File: src/rtl/led_pwm_blink_driver_if.sv
// led_pwm_blink_driver_if
// MMIO-side bus bundle for the LED controller: write strobe, chip-select,
// register address, write data and combinational readback.
// The CPU/bus side uses the master modport; the LED controller uses slave.
interface led_pwm_blink_driver_if #(
  parameter int LED_W = 16
) ();
  logic             ledwrite;
  logic             ledcs;
  logic [1:0]       ledaddr;
  logic [LED_W-1:0] ledinputdata;
  logic [LED_W-1:0] ledrdata;

  modport master (
    output ledwrite,
    output ledcs,
    output ledaddr,
    output ledinputdata,
    input  ledrdata
  );

  modport slave (
    input  ledwrite,
    input  ledcs,
    input  ledaddr,
    input  ledinputdata,
    output ledrdata
  );
endinterface

File: src/rtl/led_pwm_blink_driver.sv
// led_pwm_blink_driver
// Memory-mapped LED output controller with a pattern register, global PWM
// brightness and an optional per-LED blink engine.
//   addr0 PATTERN, addr1 BLINK_MASK, addr2 DUTY, addr3 PERIOD
// Optional feature macro: LED_BLINK_EN. Define it to build the blink engine
// (BLINK_MASK / PERIOD registers, prescaler, tick counter, phase). Without it,
// addr1/addr3 writes are ignored and both read as zero.
// Reset state (PATTERN=0, DUTY=all-ones, no blink) makes an addr0 write act
// as a plain latched LED port at full brightness.
module led_pwm_blink_driver #(
  parameter int LED_W     = 16,
  parameter int PWM_BITS  = 8,
  parameter int PRESCALE  = 1000,
  parameter int BLINK_RST = 249
) (
  input  logic                         ledclk,
  input  logic                         ledrst,
  led_pwm_blink_driver_if.slave        ledbus,
  output logic [LED_W-1:0]             ledout
);

  // Reject parameter combinations the datapath cannot represent.
  if (PRESCALE < 1 || LED_W < PWM_BITS || LED_W > 32 || BLINK_RST < 0) begin : g_cfg_check
    $error("led_pwm_blink_driver: invalid parameter combination");
  end

  logic                w_wr;
  logic [LED_W-1:0]    r_pattern;
  logic [PWM_BITS-1:0] r_duty;
  logic [PWM_BITS-1:0] r_pwm_cnt;
  logic                w_pwm_on;
  logic [LED_W-1:0]    w_blank;
  logic [LED_W-1:0]    w_next_led;
  logic [LED_W-1:0]    w_rdata;

  assign w_wr = ledbus.ledcs & ledbus.ledwrite;

  // PATTERN and DUTY registers, written only on a qualified bus write.
  always_ff @(posedge ledclk or posedge ledrst) begin
    if (ledrst) begin
      r_pattern <= {LED_W{1'b0}};
      r_duty    <= {PWM_BITS{1'b1}};
    end else if (w_wr && ledbus.ledaddr == 2'd0) begin
      r_pattern <= ledbus.ledinputdata;
    end else if (w_wr && ledbus.ledaddr == 2'd2) begin
      r_duty    <= ledbus.ledinputdata[PWM_BITS-1:0];
    end else begin
      r_pattern <= r_pattern;
      r_duty    <= r_duty;
    end
  end

  // Free-running PWM phase counter; natural wrap at 2**PWM_BITS.
  always_ff @(posedge ledclk or posedge ledrst) begin
    if (ledrst) begin
      r_pwm_cnt <= {PWM_BITS{1'b0}};
    end else begin
      r_pwm_cnt <= r_pwm_cnt + {{(PWM_BITS-1){1'b0}}, 1'b1};
    end
  end

  // All-ones duty must be solidly on, so it bypasses the compare.
  assign w_pwm_on = (&r_duty) | (r_pwm_cnt < r_duty);

`ifdef LED_BLINK_EN
  localparam int PRE_W = (PRESCALE > 1) ? $clog2(PRESCALE) : 1;

  logic [LED_W-1:0] r_mask;
  logic [LED_W-1:0] r_period;
  logic [PRE_W-1:0] r_pre_cnt;
  logic [LED_W-1:0] r_tick_cnt;
  logic             r_phase;
  logic             w_tick;
  logic             w_period_wr;

  assign w_period_wr = w_wr && (ledbus.ledaddr == 2'd3);
  assign w_tick      = (r_pre_cnt == PRE_W'(PRESCALE - 1));

  // BLINK_MASK and PERIOD registers.
  always_ff @(posedge ledclk or posedge ledrst) begin
    if (ledrst) begin
      r_mask   <= {LED_W{1'b0}};
      r_period <= LED_W'(BLINK_RST);
    end else if (w_wr && ledbus.ledaddr == 2'd1) begin
      r_mask   <= ledbus.ledinputdata;
    end else if (w_period_wr) begin
      r_period <= ledbus.ledinputdata;
    end else begin
      r_mask   <= r_mask;
      r_period <= r_period;
    end
  end

  // Blink timebase; a PERIOD write restarts it lit so a shorter period can never be overrun.
  always_ff @(posedge ledclk or posedge ledrst) begin
    if (ledrst) begin
      r_pre_cnt  <= {PRE_W{1'b0}};
      r_tick_cnt <= {LED_W{1'b0}};
      r_phase    <= 1'b1;
    end else if (w_period_wr) begin
      r_pre_cnt  <= {PRE_W{1'b0}};
      r_tick_cnt <= {LED_W{1'b0}};
      r_phase    <= 1'b1;
    end else if (w_tick) begin
      r_pre_cnt <= {PRE_W{1'b0}};
      if (r_tick_cnt == r_period) begin
        r_tick_cnt <= {LED_W{1'b0}};
        r_phase    <= ~r_phase;
      end else begin
        r_tick_cnt <= r_tick_cnt + {{(LED_W-1){1'b0}}, 1'b1};
        r_phase    <= r_phase;
      end
    end else begin
      r_pre_cnt  <= r_pre_cnt + {{(PRE_W-1){1'b0}}, 1'b1};
      r_tick_cnt <= r_tick_cnt;
      r_phase    <= r_phase;
    end
  end

  assign w_blank = r_mask & {LED_W{~r_phase}};
`else
  assign w_blank = {LED_W{1'b0}};
`endif

  assign w_next_led = r_pattern & ~w_blank & {LED_W{w_pwm_on}};

  // Registered LED drive so pins never see decode glitches.
  always_ff @(posedge ledclk or posedge ledrst) begin
    if (ledrst) begin
      ledout <= {LED_W{1'b0}};
    end else begin
      ledout <= w_next_led;
    end
  end

  // Combinational readback of the addressed register; chip-select is not consulted.
  always_comb begin
    w_rdata = {LED_W{1'b0}};
    case (ledbus.ledaddr)
      2'd0: w_rdata = r_pattern;
`ifdef LED_BLINK_EN
      2'd1: w_rdata = r_mask;
      2'd3: w_rdata = r_period;
`endif
      2'd2: w_rdata[PWM_BITS-1:0] = r_duty;
      default: w_rdata = {LED_W{1'b0}};
    endcase
  end

  assign ledbus.ledrdata = w_rdata;

endmodule

File: src/flat_wrapper.sv
// flat-port wrapper written by rule: the top's interface ports become plain ports
module led_pwm_blink_driver_flat 
#(
  parameter int LED_W     = 16,
  parameter int PWM_BITS  = 8,
  parameter int PRESCALE  = 1000,
  parameter int BLINK_RST = 249
)
  (ledclk, ledrst, ledout, ledbus_ledwrite, ledbus_ledcs, ledbus_ledaddr, ledbus_ledinputdata, ledbus_ledrdata);
  led_pwm_blink_driver_if #(.LED_W(LED_W)) ledbus_i ();
  input  logic ledclk;
  input  logic ledrst;
  output logic [LED_W-1:0] ledout;
  input wire logic [$bits(ledbus_i.ledwrite)-1:0] ledbus_ledwrite;
  input wire logic [$bits(ledbus_i.ledcs)-1:0] ledbus_ledcs;
  input wire logic [$bits(ledbus_i.ledaddr)-1:0] ledbus_ledaddr;
  input wire logic [$bits(ledbus_i.ledinputdata)-1:0] ledbus_ledinputdata;
  output wire logic [$bits(ledbus_i.ledrdata)-1:0] ledbus_ledrdata;
  assign ledbus_i.ledwrite = ledbus_ledwrite;
  assign ledbus_i.ledcs = ledbus_ledcs;
  assign ledbus_i.ledaddr = ledbus_ledaddr;
  assign ledbus_i.ledinputdata = ledbus_ledinputdata;
  assign ledbus_ledrdata = ledbus_i.ledrdata;
  led_pwm_blink_driver #(.LED_W(LED_W), .PWM_BITS(PWM_BITS), .PRESCALE(PRESCALE), .BLINK_RST(BLINK_RST)) u_core (.ledclk(ledclk), .ledrst(ledrst), .ledbus(ledbus_i), .ledout(ledout));
endmodule
File: config.mk
export PLATFORM = asap7
export DESIGN_NAME = led_pwm_blink_driver_flat
export DESIGN_NICKNAME = d
export VERILOG_FILES = /design/src/rtl/led_pwm_blink_driver_if.sv /design/src/rtl/led_pwm_blink_driver.sv /design/src/flat_wrapper.sv
export SDC_FILE = /design/constraint.sdc
export NUM_CORES = 1
export LEC_CHECK = 0
export BUFFER_PORTS_ARGS = -buffer_cell BUFx2_ASAP7_75t_R
export CAP_MARGIN = 0
export CORE_AREA = 0.5 0.5 7.4 11
export CORNER = TC
export CTS_CLUSTER_SIZE = 14
export DETAILED_ROUTE_END_ITERATION = 10
export DIE_AREA = 0 0 7.9 11.5
export PLACE_DENSITY = 0.73
export SLEW_MARGIN = 40
export SYNTH_ARGS = -nofsm -noshare
export SYNTH_HDL_FRONTEND = slang
export SYNTH_SLANG_ARGS = --single-unit
File: constraint.sdc
# times in ps, capacitances in fF
create_clock -name ledclk -period 370 [get_ports ledclk]
set_clock_uncertainty 10 [all_clocks]
set_input_delay 18.5 -clock ledclk [delete_from_list [all_inputs] [get_ports ledclk]]
set_output_delay 18.5 -clock ledclk [all_outputs]
set_load 2 [all_outputs]
==> results.txt, run 1 <==
Status: finished, final reports clean
CTS max path bufs: 2
Placeable Area: 70.4 µm²
Clock tree sinks: 48
Initial Utilization: 0.487
CP Capture Type: flop
Fill cells: 388
Most common cell in the synthesized netlist: DFFASRHQNx1
RSZ-0062 raised after global routing: no
Share of cells above drive strength 1: 0.482
Wire length on M2: 212 µm
Worst Path Max Fanout: 16
Area leader, netlist: DFFASRHQNx1
Placed Area: 41.5 µm²
Syn Inst Count: 231
Critical path type: flop to flop
Register area: 18.2 µm²
Routed wire length per instance: 1.30 µm
Fin cells: 462
Post-CTS setup buffer count: 0
Clock slew at reported path FFs: 44 ps
Mapped Avg Cell Area: 0.148 µm²
Clock Tree Root: BUFx2
Final Hold Fails: 0
CTS H-tree depth: 2
Final worst slack: 47.6 ps
Slew HR: 0.544
DR WL M3: 324 µm
IO Pins: 54
Post-layout minimum cycle time: 322 ps
I/O Buffers: 53
Commonest cells post-synth: 48 x DFFASRHQNx1, 45 x INVx1, 33 x NAND2x1, 24 x OA21x2, 15 x AND3x2
Most used DFF post-synth: DFFASRHQNx1
Layout Nets: 407
Area of the multi-input gates: 12.8 µm²
First-pass GRT wire length: 1020 µm
Antenna Violating Nets Remaining: 0
CP arrival: 352 ps
Dpl hpwl: 427 µm
Total placed cells including tap cells: 398
Async SR Flop Fraction: 1.00
Critical path startpoint category: flop
Static Leak: 0.0318 µW
Chip height: 11.5 µm
Largest net degree at the start of global routing: 33
Post-synthesis sequential area ratio: 0.531
Row cnt: 38
Yosys top cell area share: 0.531
Post-Syn Area: 34.2 µm²
CP required: 399 ps
Routability cong.: 0.507
Drt pass-1 iters: 3
Setup TNS Final: 0 ps
Number of synthesized register bits: 48
CTS buffer count: 5
Drt total wl: 601 µm
DP Worst Slack: 59.7 ps
Register-to-register setup slack: 48 ps
Max IR drop VDD: 2.40 mV
Worst min-delay path class: input port to async pin
Layout Utilization: 0.658
Fin. max-slew vios: 0
Final instance area: 46.3 µm²
Final Setup Violations: 0
Drc violations: 0
GR Overflow Total: 0
Top post-synthesis cells by area: DFFASRHQNx1 53%, NAND2x1 8.4%, OA21x2 7.2%
WL M4: 39 µm
CTS tree: built
GR Util All Layers: 0.0889
Worst-margin pin slew: 146 ps
Latest clock arrival within the worst-skew pair: 58 ps
Vias: 2460
Fin crit share: 0.871
Starting DRT DRC Count: 77
Full die area: 90.9 µm²
DR vias/cell: 5.32
Yosys warns: 1
PD cells: 8720 nW/µm²
Max Fclk: 3.10 GHz
Area Overhead vs Synth: 35.2%
Library cells used by synthesis: 27
Die Wd: 7.90 µm
Antenna Cells: 0
Vias in the first global route: 2335
Max_cap viols: 0
## worst max-delay path: stages, from the launching register on
cell         delay [ps]
DFFASRHQNx1          82
OR4x1                43
OR5x1                55
OAI21x1              11
AO21x1               59
AND3x2               40
## per-layer routing
layer  share of wire  global-route usage
M2              0.35               0.185
M3              0.54               0.198
M4             0.065              0.0235
M5             0.040              0.0267
M6                 0                   0
M7                 0                   0
## cells in the final DEF (no fill, tap or decap)
cell type    count
AOI22x1          1
OA211x2         11
INVx1           44
OAI21x1          5
XNOR2x2          7
OAI22x1          1
AND3x1           1
BUFx3            4
AO22x1           1
AND2x2           4
OR5x1            1
BUFx2          114
NAND2x1         33
OA21x2          24
AND5x1           1
DFFASRHQNx1     48
XOR2x2           1
BUFx10           1
OR4x1            1
OR2x2            2
NOR2x1           8
INVx2            1
INVx4            1
OR3x1            4
AND3x2          15
TIEHIx1         48
AOI211x1         1
AO21x1           2
INVx3            1
## layout make-up
cell class / instances / area share
Timing Repair Buffer: 113 / 0.179
Multi-Input combinational cell: 124 / 0.276
Tie cell: 48 / 0.0453
Sequential cell: 48 / 0.393
Clock buffer: 6 / 0.0123
Inverter: 45 / 0.0428
Tap cell: 76 / 0.0479
Clock inverter: 2 / 0.00346
## repair_timing
item	CTS	global route
hold endpoints to repair	48	4
hold buffers	54	2
gates resized for setup	0	0
## flip-flops by register name (all words and copies together) (netlist names)
signal	count
u_core.r_pattern	16
u_core.ledout	16
u_core.r_pwm_cnt	8
u_core.r_duty	8
## cells by family after synthesis
kind of cell	share of synthesized area
compound gates	0.149
simple gates	0.187
buf+inv	0.0941
xor+xnor	0.0375
flops	0.531
other cells	0.00128
## per-stage QoR
step / hold slack, ps / power (µW)
finish: 2.02 / 404
global route: 2.73 / 418
CTS: 0.201 / 406
detailed placement: 35.8 / 316
global placement: 35.7 / 315
floorplan: 19.2 / 287
## power breakdown
group / switching [µW] / internal, µW
combinational: 59.0 / 77.8
sequential: 19.8 / 171
clock: 48.8 / 27.6
total: 128 / 276
## path summary, 6_finish.rpt
path / start / endpoint / depth (start not counted)
max: u_core.r_duty[0]$_DFFE_PP1P_ / u_core.ledout[13]$_DFF_PP0_ / 5
min: ledrst / u_core.r_pwm_cnt[7]$_DFF_PP0_ / 4
max reg2reg: u_core.r_duty[0]$_DFFE_PP1P_ / u_core.ledout[13]$_DFF_PP0_ / 5
min reg2reg: u_core.r_pwm_cnt[0]$_DFF_PP0_ / u_core.r_pwm_cnt[0]$_DFF_PP0_ / 0
max in group asynchronous: ledrst / u_core.r_pattern[12]$_DFFE_PP0P_ / 5
min in group ledclk: ledbus_ledinputdata[15] / u_core.r_pattern[15]$_DFFE_PP0P_ / 5
Note: power is estimated with default switching activity, not from simulation.
==> inputs of run 2 (changes only) <==
--- a/config.mk
+++ b/config.mk
@@ -13,6 +13,7 @@
 export DETAILED_ROUTE_END_ITERATION = 10
 export DIE_AREA = 0 0 7.9 11.5
 export PLACE_DENSITY = 0.73
+export REMOVE_ABC_BUFFERS = 1
 export SLEW_MARGIN = 40
 export SYNTH_ARGS = -nofsm -noshare
 export SYNTH_HDL_FRONTEND = slang
==> results.txt, run 2 (synthesis gave the netlist of run 1 again) <==
Status: finished, final reports clean
Switching portion of total power: 0.314
Vias in the first global route: 2354
Max IR drop VDD: 2.29 mV
CTS max path bufs: 2
RR Startpoint: u_core.r_duty[1]$_DFFE_PP1P_
Register-to-register setup slack: 53 ps
First-pass GRT wire length: 1000 µm
Routability cong.: 0.505
CTS buffer count: 5
Vias: 2425
Fill cells: 398
Largest net degree at the start of global routing: 33
Critical path type: flop to flop
Slew HR: 0.556
Drt total wl: 588 µm
R2R cell count: 5
RSZ-0062 raised after global routing: no
Reg2Reg Capture Point: u_core.ledout[14]$_DFF_PP0_
CP required: 399 ps
Placeable Area: 70.4 µm²
Top flop regs: u_core.ledout (16), u_core.r_pattern (16)
Die Wd: 7.90 µm
Area Overhead vs Synth: 35.5%
Worst Path Max Fanout: 16
Worst min-delay path class: input port to async pin
GR Overflow Total: 0
Critical path startpoint category: flop
Most common cell after layout, fill and taps aside: BUFx2
Share of cells above drive strength 1: 0.485
Fin crit share: 0.856
Final Setup Violations: 0
Clk pwr share: 0.184
CTS tree: built
Setup TNS Final: 0 ps
Final Hold Fails: 0
Antenna Violating Nets Remaining: 0
Net Switching: 126 µW
Post-cts resize count: 0
Drc violations: 0
Post-layout minimum cycle time: 317 ps
Full die area: 90.9 µm²
Clock tree sinks: 48
Max_cap viols: 0
Combinational power share: 0.340
CTS H-tree depth: 2
DR vias/cell: 5.23
Initial Utilization: 0.487
Dpl hpwl: 423 µm
Starting DRT DRC Count: 25
GR Util All Layers: 0.0879
Sequential Power Share: 0.476
PD cells: 8640 nW/µm²
Routed wire length per instance: 1.27 µm
Total Power: 401 µW
Clock slew at reported path FFs: 41 ps
Clock Tree Root: BUFx2
I/O Buffers: 53
Chip height: 11.5 µm
Worst-margin pin slew: 142 ps
Commonest cells after routing, fill and taps aside: 118 x BUFx2, 48 x DFFASRHQNx1, 48 x TIEHIx1, 44 x INVx1, 33 x NAND2x1
IO Pins: 54
Antenna Cells: 0
Layout Nets: 409
Max Fclk: 3.16 GHz
CP arrival: 346 ps
Static Leak: 0.0318 µW
Drt pass-1 iters: 2
Internal power: 275 µW
Fin. max-slew vios: 0
Latest clock arrival within the worst-skew pair: 56 ps
CP Capture Type: flop
Row cnt: 38
## run 2: metrics by stage
step / std cells / hold WS, ps / setup slack (ps) / utilization / instance area (µm²)
CTS: 461 / 0.101 / 53.4 / 0.656 / 46.2
detailed placement: 397 / 31.6 / 60.5 / 0.588 / 41.4
floorplan: 265 / 19.2 / 64.0 / - / 35.1
finish: 464 / 13.6 / 53.3 / 0.660 / 46.4
global placement: 397 / 32.4 / 66.1 / 0.588 / 41.4
global route: 464 / 9.84 / 44.8 / 0.660 / 46.4
## run 2: final cells by class
class | instances | area, µm² | area share
Sequential cell | 48 | 18.2 | 0.392
Multi-Input combinational cell | 124 | 12.8 | 0.276
Timing Repair Buffer | 115 | 8.43 | 0.182
Tap cell | 76 | 2.22 | 0.0478
Tie cell | 48 | 2.10 | 0.0452
Inverter | 45 | 1.98 | 0.0427
Clock buffer | 7 | 0.612 | 0.0132
Clock inverter | 1 | 0.0875 | 0.00189
## run 2: per-layer routing
| metal | vias to the layer above | wire, µm | GRT usage | share of wire |
|---|---|---|---|---|
| M1 | 986 | - | - | - |
| M2 | 1288 | 201 | 0.190 | 0.34 |
| M3 | 118 | 314 | 0.187 | 0.53 |
| M4 | 33 | 46 | 0.0216 | 0.078 |
| M5 | 0 | 26 | 0.0332 | 0.044 |
| M6 | 0 | 0 | 0 | 0 |
| M7 | - | 0 | 0 | 0 |
## run 2: worst max-delay path by stage
stage               depth (start not counted)                         start  slack, ps                           to
floorplan                                   5  u_core.r_duty[6]$_DFFE_PP1P_         64  u_core.ledout[10]$_DFF_PP0_
global route                                5  u_core.r_duty[1]$_DFFE_PP1P_         45  u_core.ledout[14]$_DFF_PP0_
global placement                            5  u_core.r_duty[0]$_DFFE_PP1P_         66  u_core.ledout[11]$_DFF_PP0_
CTS                                         5  u_core.r_duty[1]$_DFFE_PP1P_         53  u_core.ledout[14]$_DFF_PP0_
detailed placement                          5  u_core.r_duty[1]$_DFFE_PP1P_         60   u_core.ledout[1]$_DFF_PP0_
finish                                      5  u_core.r_duty[1]$_DFFE_PP1P_         53  u_core.ledout[14]$_DFF_PP0_
## run 2: repair_timing
action	in CTS	in global routing
hold buffers	56	3
setup buffers	0	0
endpoints found under the hold margin	41	4
setup endpoints to repair	0	0
## run 2: power by group through the flow
stage          Sequential (µW)  Combinational [µW]  Clock, µW
6_report                   191                 136       73.8
3_5_place_dp               196                 120          0
2_1_floorplan              196                85.5          0
4_1_cts                    191                 136       75.6
5_1_grt                    193                 144       78.9
3_3_place_gp               196                 119          0
## run 2: worst max-delay path: stages (launching register included)
cell,delay [ps]
DFFASRHQNx1,81
OR4x1,43
OR5x1,54
OAI21x1,11
AO21x1,58
AND3x2,40
==> inputs of run 3 (changes only) <==
--- a/config.mk
+++ b/config.mk
@@ -9,6 +9,7 @@
 export CAP_MARGIN = 0
 export CORE_AREA = 0.5 0.5 7.4 11
 export CORNER = TC
+export CTS_BUF_LIST = BUFx2_ASAP7_75t_R
 export CTS_CLUSTER_SIZE = 14
 export DETAILED_ROUTE_END_ITERATION = 10
 export DIE_AREA = 0 0 7.9 11.5
==> results.txt, run 3 (synthesis gave the netlist of run 1 again) <==
Most common cell after layout, fill and taps aside: BUFx2
GR Util All Layers: 0.0883
Post-layout minimum cycle time: 317 ps
Static Leak: 0.0317 µW
Final worst slack: 52.7 ps
CTS max path bufs: 2
Top flop regs: u_core.ledout (16), u_core.r_pattern (16)
Post-cts resize count: 0
Worst-margin pin slew: 143 ps
CTS tree: built
Max Fclk: 3.15 GHz
R2R cell count: 5
GR Overflow Total: 0
IO Pins: 54
Combinational power share: 0.349
Net Switching: 127 µW
Clock Tree Root: BUFx2
Area Overhead vs Synth: 35.4%
Slew HR: 0.553
Chip height: 11.5 µm
Placed Area: 41.4 µm²
Clk pwr share: 0.168
Commonest cells after routing, fill and taps aside: 119 x BUFx2, 48 x DFFASRHQNx1, 48 x TIEHIx1, 44 x INVx1, 33 x NAND2x1
Antenna Violating Nets Remaining: 0
Drc violations: 0
Row cnt: 38
Placeable Area: 70.4 µm²
DP Worst Slack: 60.5 ps
CTS H-tree depth: 2
CP required: 400 ps
Fin crit share: 0.858
Worst Path Max Fanout: 16
Status: finished, final reports clean
CP Capture Type: flop
Share of cells above drive strength 1: 0.486
Layout Utilization: 0.659
Final Setup Violations: 0
Starting DRT DRC Count: 21
Latest clock arrival within the worst-skew pair: 57 ps
Critical path type: flop to flop
Max_cap viols: 0
Drt total wl: 591 µm
Setup TNS Final: 0 ps
Largest net degree at the start of global routing: 33
Vias: 2459
Register-to-register setup slack: 53 ps
Initial Utilization: 0.487
Sequential Power Share: 0.483
Antenna Cells: 0
RSZ-0062 raised after global routing: no
Critical path startpoint category: flop
Worst min-delay path class: input port to async pin
Clock slew at reported path FFs: 43 ps
Routed wire length per instance: 1.27 µm
Layout Nets: 410
CP arrival: 347 ps
Post-CTS setup buffer count: 0
First-pass GRT wire length: 1010 µm
DR vias/cell: 5.29
I/O Buffers: 53
Internal power: 268 µW
Final instance area: 46.4 µm²
Routability cong.: 0.505
Dpl hpwl: 423 µm
Drt pass-1 iters: 2
Clock tree sinks: 48
Full die area: 90.9 µm²
Final Hold Fails: 0
CTS buffer count: 5
Die Wd: 7.90 µm
Fin. max-slew vios: 0
Max IR drop VDD: 2.25 mV
Total Power: 395 µW
Vias in the first global route: 2378
Switching portion of total power: 0.321
PD cells: 8520 nW/µm²
[run 3: through the flow]
stage | hold WS [ps] | cells
after floorplan | 19.2 | 265
after global routing | 8.62 | 465
final | 11.5 | 465
after detailed placement | 31.6 | 397
after CTS | 9.56 | 465
after global placement | 32.4 | 397
[run 3: area by class of cell]
type | count | area (µm²)
multi-input cells | 124 | 12.8
inverters | 45 | 1.98
tie cells | 48 | 2.10
flip-flops and latches | 48 | 18.2
well taps | 76 | 2.22
repair buffers | 116 | 8.50
fillers | 402 | 24.0
clock inverters | 2 | 0.146
clock buffers | 6 | 0.437
[run 3: worst paths after layout]
check	startpoint	to
setup / recovery	u_core.r_duty[1]$_DFFE_PP1P_	u_core.ledout[14]$_DFF_PP0_
hold / removal	ledrst	u_core.r_duty[1]$_DFFE_PP1P_
setup reg to reg	u_core.r_duty[1]$_DFFE_PP1P_	u_core.ledout[14]$_DFF_PP0_
hold reg to reg	u_core.r_pwm_cnt[0]$_DFF_PP0_	u_core.r_pwm_cnt[0]$_DFF_PP0_
max in group asynchronous	ledrst	u_core.ledout[8]$_DFF_PP0_
min in group ledclk	ledbus_ledinputdata[10]	u_core.r_pattern[10]$_DFFE_PP0P_
[run 3: critical path, cell delays in order (launching register included)]
cell         delay [ps]
DFFASRHQNx1          82
OR4x1                43
OR5x1                54
OAI21x1              11
AO21x1               58
AND3x2               39
[run 3: power groups by stage]
stage | clock network [µW] | logic [µW] | registers [µW]
2_1_floorplan | 0 | 85.5 | 196
3_3_place_gp | 0 | 119 | 196
3_5_place_dp | 0 | 120 | 196
4_1_cts | 68.0 | 138 | 191
5_1_grt | 71.2 | 145 | 193
6_report | 66.4 | 138 | 191
[run 3: what timing repair did]
action                     4_1_cts  5_1_grt
hold buffers                    60        0
setup endpoints to repair        0        0
hold endpoints to repair        41        0
[run 3: metal layers]
layer  routed length, µm  track usage  vias up
M1                     -            -      988
M4                    49       0.0216       33
M6                     0            0        0
M7                     0            0        -
M5                    26       0.0346        0
M3                   315        0.187      124
M2                   199        0.190     1314
